===== src/rtl/fifo_sp_ctrl.sv =====
// fifo_sp_ctrl: FIFO controller in front of a single-port synchronous RAM.
// Pop wins the RAM port over push; popped data returns one cycle later.
module fifo_sp_ctrl #(
   parameter int DATA_WIDTH = 4,
   parameter int ADDR_WIDTH = 3
) (
   input  logic                  clk,
   input  logic                  reset_L,
   input  logic                  push,
   input  logic [DATA_WIDTH-1:0] push_data,
   output logic                  push_ready,
   input  logic                  pop,
   output logic                  pop_ready,
   output logic [DATA_WIDTH-1:0] pop_data,
   output logic                  pop_valid,
   output logic                  empty,
   output logic                  full,
   output logic [ADDR_WIDTH:0]   fifo_count,
   output logic                  err,
   output logic [ADDR_WIDTH-1:0] ram_address,
   output logic [DATA_WIDTH-1:0] ram_data_in,
   output logic                  ram_en,
   output logic                  ram_rnw,
   input  logic [DATA_WIDTH-1:0] ram_data_out
);

   localparam int DEPTH = 1 << ADDR_WIDTH;
   localparam logic [ADDR_WIDTH:0] CNT_FULL = (ADDR_WIDTH+1)'(DEPTH);
   localparam logic [ADDR_WIDTH:0] CNT_ONE = (ADDR_WIDTH+1)'(1);
   localparam logic [ADDR_WIDTH-1:0] PTR_ONE = ADDR_WIDTH'(1);

   typedef enum logic [1:0] {IDLE, WR, RD} state_t;

   state_t                state;
   state_t                state_nxt;
   logic [ADDR_WIDTH-1:0] rd_ptr;
   logic [ADDR_WIDTH-1:0] wr_ptr;
   logic [ADDR_WIDTH:0]   count;
   logic [ADDR_WIDTH:0]   count_nxt;
   logic                  pop_acc;
   logic                  push_acc;

   // Ready terms use only registered flags plus pop, never push.
   assign pop_ready  = !empty;
   assign pop_acc    = pop && pop_ready;
   assign push_ready = !full && !pop_acc;
   assign push_acc   = push && push_ready;

   assign pop_data   = ram_data_out;
   assign pop_valid  = (state == RD);
   assign fifo_count = count;

   assign ram_en      = reset_L && (pop_acc || push_acc);
   assign ram_rnw     = !push_acc;
   assign ram_address = push_acc ? wr_ptr : rd_ptr;
   assign ram_data_in = push_acc ? push_data : '0;

   always_comb begin
      state_nxt = IDLE;
      count_nxt = count;
      unique case (1'b1)
         pop_acc: begin
            state_nxt = RD;
            count_nxt = count - CNT_ONE;
         end
         push_acc: begin
            state_nxt = WR;
            count_nxt = count + CNT_ONE;
         end
         default: ;
      endcase
   end

   always_ff @(posedge clk) begin
      if (!reset_L) begin
         state  <= IDLE;
         rd_ptr <= '0;
         wr_ptr <= '0;
         count  <= '0;
         empty  <= 1'b1;
         full   <= 1'b0;
         err    <= 1'b0;
      end else begin
         state <= state_nxt;
         count <= count_nxt;
         empty <= (count_nxt == '0);
         full  <= (count_nxt == CNT_FULL);
         if (pop_acc)
            rd_ptr <= rd_ptr + PTR_ONE;
         if (push_acc)
            wr_ptr <= wr_ptr + PTR_ONE;
         // A push held off only by pop priority is not an error.
         if ((push && full) || (pop && empty))
            err <= 1'b1;
      end
   end

endmodule


===== config.mk =====
export PLATFORM = ihp-sg13g2
export DESIGN_NAME = fifo_sp_ctrl
export DESIGN_NICKNAME = d
export VERILOG_FILES = /design/src/rtl/fifo_sp_ctrl.sv
export SDC_FILE = /design/constraint.sdc
export NUM_CORES = 1
export LEC_CHECK = 0
export BUFFER_PORTS_ARGS = -buffer_cell sg13g2_buf_4
export CAP_MARGIN = 20
export CORE_AREA = 18 18 81 84
export DETAILED_ROUTE_END_ITERATION = 10
export DIE_AREA = 0 0 99 102
export GPL_TIMING_DRIVEN = 0
export PLACE_DENSITY = 0.67
export SYNTH_ARGS = -nofsm -noshare
export SYNTH_HDL_FRONTEND = slang
export SYNTH_SLANG_ARGS = --single-unit

===== constraint.sdc =====
create_clock -name clk -period 0.9 [get_ports clk]
set_input_delay 0.09 -clock clk [delete_from_list [all_inputs] [get_ports clk]]
set_output_delay 0.09 -clock clk [all_outputs]
set_load 0.02 [all_outputs]

==> metrics, run 1 <==
WL Metal2=1900 um; number of global-route vias before repair=770; combinational power share=22.5%; fmax=978 MHz; Residual DRC=0; post-route ant nets=0; Total Routing Usage GR=4.99%; commonest non-fill, non-tap cell in the layout=buf_4; H-tree depth=2; via total after detailed routing=761; worst skew pair latency=0.19 ns; clk_skew=0.0100 ns; Post-Syn Instances=90; first-pass GRT wire length=5240 um; max-cap violations=0; commonest non-fill, non-tap cells in the layout=buf_4, buf_1, nor2_1, tiehi, dfrbpq_1; Cell Area, Synth=0.00148 mm^2; Seq pwr share=59.7%; PortBufs=30; worst setup path category=reg2out; # fillers=229; Metal3 wire len=1250 um; row cnt=17; FF+latch count, synth=15; RSZ-0062 raised after global routing=yes; gp weighted congestion=0.501; share of cells above drive strength 1=31.6%; PnR worst setup slack=-0.123 ns; clk slew on worst S/H paths=0.05 ns; post-route cell area=0.00229 mm^2; crit share post-route=114%; Net count, final=169; Critical Path Fanout Max=8; final total power=1.68 mW; n_diodes=0; Synth top area share=49.6%; 1st-pass router iterations=4; Distinct cells, synth=26; routed len/inst=20.5 um; CTS Hold Buffers Added=0; Yosys warning count=1; Avg Inst Size Synth=16.5 um^2; critical path startpoint category=flop; Worst slew margin=94.0%; initial drt markers=24; clk sinks=15; reg-to-reg setup timing slack=-0.05 ns; Via-to-Cell Ratio=4.82; Initial Utilization=36.9%; die area=0.0101 mm^2; Net Sw Frac=21.9%; Die Y-Extent=102 um; Worst-Margin Slew=0.149 ns; DP Worst Slack=-0.196 ns; Root Buffer=buf_2; Crit. End Element=output pin; Layout Utilization=57.1%; CTS buffer count=5; Fin Hold WS=0.0620 ns; pwr dens=736 mW/mm^2; HP Class=in2reg; Chip Width=99 um; area grow syn2layout=54.5%; Tap Count=0; Cell Count Post-Placement=136; area leader, netlist=dfrbpq_1; largest cells by area after synthesis=dfrbpq_1, nor2_1, mux2_1, and2_1, xor2_1; Slew Limit Fails=0; Required @ worst endpoint=0.81 ns; failing checks=negative setup slack; Clk pwr share=17.8%; core area=0.00401 mm^2; largest net degree at the start of global routing=9; Worst EP arrival=0.93 ns; Layout Cells excl Fill=158; compound-cell area share of the yosys netlist=5.76%; routed wl Metal4=88 um; setup TNS=-0.724 ns; pins over their fanout limit=0; largest family of logic cells by synthesized area=simple AND/OR/NAND/NOR gates; fin crit period=1.02 ns; XOR/XNOR Fraction of Synth Area=5.88%; Finish-stage setup viols=12; placed inst area=0.00203 mm^2; placed wire-length estimate=2520 um; post-synthesis mux area share=6.13%; initial antenna violation count=0; simple logic cell fraction of the synthesized area=26.2%; Final Routed Wirelength=3240 um; status=finished with violations; boundary pin count=35; TritonCTS clock tree=built; VDD IR max=2950 uV; Int Pwr=1.31 mW; switching power=369 uW; GRT overflow=0; Seq/Total Area, Yosys=49.6%; Leakage=124 nW; Final Hold Fails=0; CTS max path bufs=2
registers in the layout, indices dropped and copies added, names as in the netlist:
signal,cells
fifo_count,4
err,1
rd_ptr,3
empty,1
full,1
state,2
wr_ptr,3
per-layer routing:
metal	vias up	part of all wire, %	GRT usage [%]
Metal5	-	0	0
Metal4	0	2.7	0
Metal3	19	39	6.99
Metal2	320	59	13.6
Metal1	422	-	-
worst paths after layout:
check | end | depth (start not counted) | from
worst min register to register | err | 2 | err
worst min-delay path | empty | 2 | reset_L
worst max register to register | wr_ptr[1] | 7 | empty
worst max-delay path | ram_address[1] | 5 | empty
logic make-up after synthesis:
kind of cell | after synthesis
simple gates | 44
flops | 15
buf+inv | 11
compound gates | 8
xor+xnor | 6
mux | 5
other cells | 1
cells in the mapped netlist, drive strengths merged:
master   n
xor2     4
a221oi   1
buf      6
tiehi    1
o21ai    3
a22oi    1
and4     1
xnor2    2
and2    10
dfrbpq  15
mux2     5
nand3    3
nand2b   2
inv      5
a21oi    3
nand2    2
nor2    18
nand4    1
nor3     3
nor2b    4
timing repair:
| action | CTS | global route |
|---|---|---|
| setup buffers | 12 | 3 |
| setup endpoints to repair | 13 | 19 |
| pin swaps | 6 | 7 |
| gates resized for setup | 14 | 2 |
cell type report:
cell class | instances | area, um^2 | area share, %
repair buffers | 47 | 648 | 28.3
multi-input cells | 63 | 660 | 28.9
clock buffers | 7 | 59.9 | 2.62
plain buffers | 5 | 36.3 | 1.59
clock inverters | 1 | 5.44 | 0.238
tie cells | 15 | 109 | 4.76
inverters | 5 | 29.0 | 1.27
flip-flops and latches | 15 | 740 | 32.4
power by group through the flow:
stage / registers [mW] / clock network [mW] / logic, mW
global placement: 1.02 / 0 / 0.316
CTS: 1.01 / 0.310 / 0.378
global route: 1.01 / 0.339 / 0.411
finish: 1.01 / 0.300 / 0.378
floorplan: 1.03 / 0 / 0.167
detailed placement: 1.02 / 0 / 0.326
worst max-delay path: stages (launching register included):
cell and delay [ns]:
dfrbpq_2 0.19, nand2b_2 0.09, and2_2 0.13, buf_8 0.09, mux2_1 0.17, buf_8 0.09
(Power assumes the default switching activity.)
==> inputs of run 2 (changes only) <==
--- a/config.mk
+++ b/config.mk
@@ -12,6 +12,8 @@
 export DIE_AREA = 0 0 99 102
 export GPL_TIMING_DRIVEN = 0
 export PLACE_DENSITY = 0.67
+export RECOVER_POWER = 25
+export SETUP_SLACK_MARGIN = 0.02
 export SYNTH_ARGS = -nofsm -noshare
 export SYNTH_HDL_FRONTEND = slang
 export SYNTH_SLANG_ARGS = --single-unit
==> metrics, run 2 (synthesis gave the netlist of run 1 again) <==
Critical Path, Cell by Cell=nand2b_2 > and2_2 > buf_8 > buf_16 > mux2_1 > buf_8; number of global-route vias before repair=781; Initial Utilization=36.9%; clk slew on worst S/H paths=0.05 ns; initial antenna violation count=0; max-cap violations=0; GRT overflow=0; Fin Hold WS=0.0615 ns; commonest non-fill, non-tap cell in the layout=buf_1; Most Frequent Cell on Critical Path=buf_8; Crit. End Element=output pin; Root Buffer=buf_2; crit share post-route=118%; Worst-Margin Slew=0.148 ns; fin crit period=1.06 ns; Slew Limit Fails=0; CTS max path bufs=2; TritonCTS clock tree=built; max reg flops=4; area grow syn2layout=55.5%; PortBufs=30; Die Y-Extent=102 um; VDD IR max=2950 uV; initial drt markers=29; Via-to-Cell Ratio=4.90; clk_skew=0.00997 ns; pwr dens=737 mW/mm^2; DP Worst Slack=-0.196 ns; via total after detailed routing=759; Residual DRC=0; 1st-pass router iterations=5; Net Sw Frac=21.9%; CP peak stage delay=0.19 ns; Int Pwr=1.33 mW; Worst slew margin=94.1%; n_diodes=0; largest net degree at the start of global routing=9; die area=0.0101 mm^2; Slowest cell on crit path=dfrbpq_2; share of cells above drive strength 1=30.3%; H-tree depth=2; Final Routed Wirelength=3220 um; Tap Count=0; first-pass GRT wire length=5220 um; placed wire-length estimate=2520 um; gp weighted congestion=0.501; fmax=943 MHz; CTS buffer count=5; boundary pin count=35; combinational power share=23.1%; failing checks=negative setup slack; routed len/inst=20.8 um; Leakage=126 nW; Total Routing Usage GR=4.97%; clk sinks=15; worst setup path category=reg2out; row cnt=17; Required @ worst endpoint=0.81 ns; Worst EP arrival=0.97 ns; Critical Path Fanout Max=8; worst skew pair latency=0.19 ns; Finish-stage setup viols=13; Seq pwr share=59.3%; post-route ant nets=0; HP Class=in2reg; core area=0.00401 mm^2; CTS Hold Buffers Added=0; commonest non-fill, non-tap cells in the layout=buf_1, buf_4, nor2_1, tiehi, dfrbpq_1; switching power=371 uW; PnR worst setup slack=-0.160 ns; Final Hold Fails=0; Net count, final=166; critical path startpoint category=flop; RSZ-0062 raised after global routing=yes; Chip Width=99 um; pins over their fanout limit=0; status=finished with violations; Clk pwr share=17.7%
[run 2: cell count changes in the layout (fill, tap and decap cells not counted)]
cell	before	now
buf_4	24	19
buf_8	8	10
inv_2	1	0
buf_2	6	5
buf_16	0	1
inv_4	0	1
[run 2: routing by layer]
metal | wire (um) | global-route usage [%]
Metal2 | 1870 | 13.6
Metal3 | 1240 | 6.99
Metal5 | 5 | 0
Metal4 | 98 | 0
[run 2: cell type report]
type	count	area, um^2
clock buffers	7	59.9
tie cells	15	109
repair buffers	43	635
plain buffers	6	59.9
fillers	219	1710
multi-input cells	63	660
inverters	5	32.7
clock inverters	1	5.44
flip-flops and latches	15	740
[run 2: final timing paths]
path         startpoint             end  slack [ns]  cells past startpoint
max               empty  ram_address[1]       -0.16                      6
min             reset_L           empty        0.06                      2
min reg2reg         err             err        0.33                      2
max reg2reg       empty   fifo_count[1]       -0.05                      7
[run 2: what timing repair did]
item / CTS / global route
setup buffers: 9 / 2
setup endpoints to repair: 14 / 19
pin swaps: 5 / 4
resized for setup: 16 / 2
[run 2: metrics by stage]
stage	TNS (ns)	utilization, %	power (mW)	cells	cell area [um^2]
2_1_floorplan	0	-	1.19	104	1580
3_3_place_gp	-0.0161	50.4	1.33	134	2020
3_5_place_dp	-1.26	50.7	1.35	136	2030
4_1_cts	-1.21	57.5	1.71	153	2310
5_1_grt	-2.12	57.4	1.77	155	2300
6_report	-1.02	57.4	1.70	155	2300
[run 2: worst max-delay path, delay by kind of cell, from the launching register on]
kind / cells / cell delay [ns]
buffers and inverters: 3 / 0.24
AND/OR/NAND/NOR: 2 / 0.20
flip-flops: 1 / 0.19
multiplexers: 1 / 0.16
[run 2: power by group through the flow]
stage	clock network, mW	registers [mW]	logic [mW]
6_report	0.300	1.01	0.391
5_1_grt	0.339	1.01	0.424
4_1_cts	0.310	1.01	0.398
3_5_place_dp	0	1.02	0.326
3_3_place_gp	0	1.02	0.316
2_1_floorplan	0	1.03	0.167
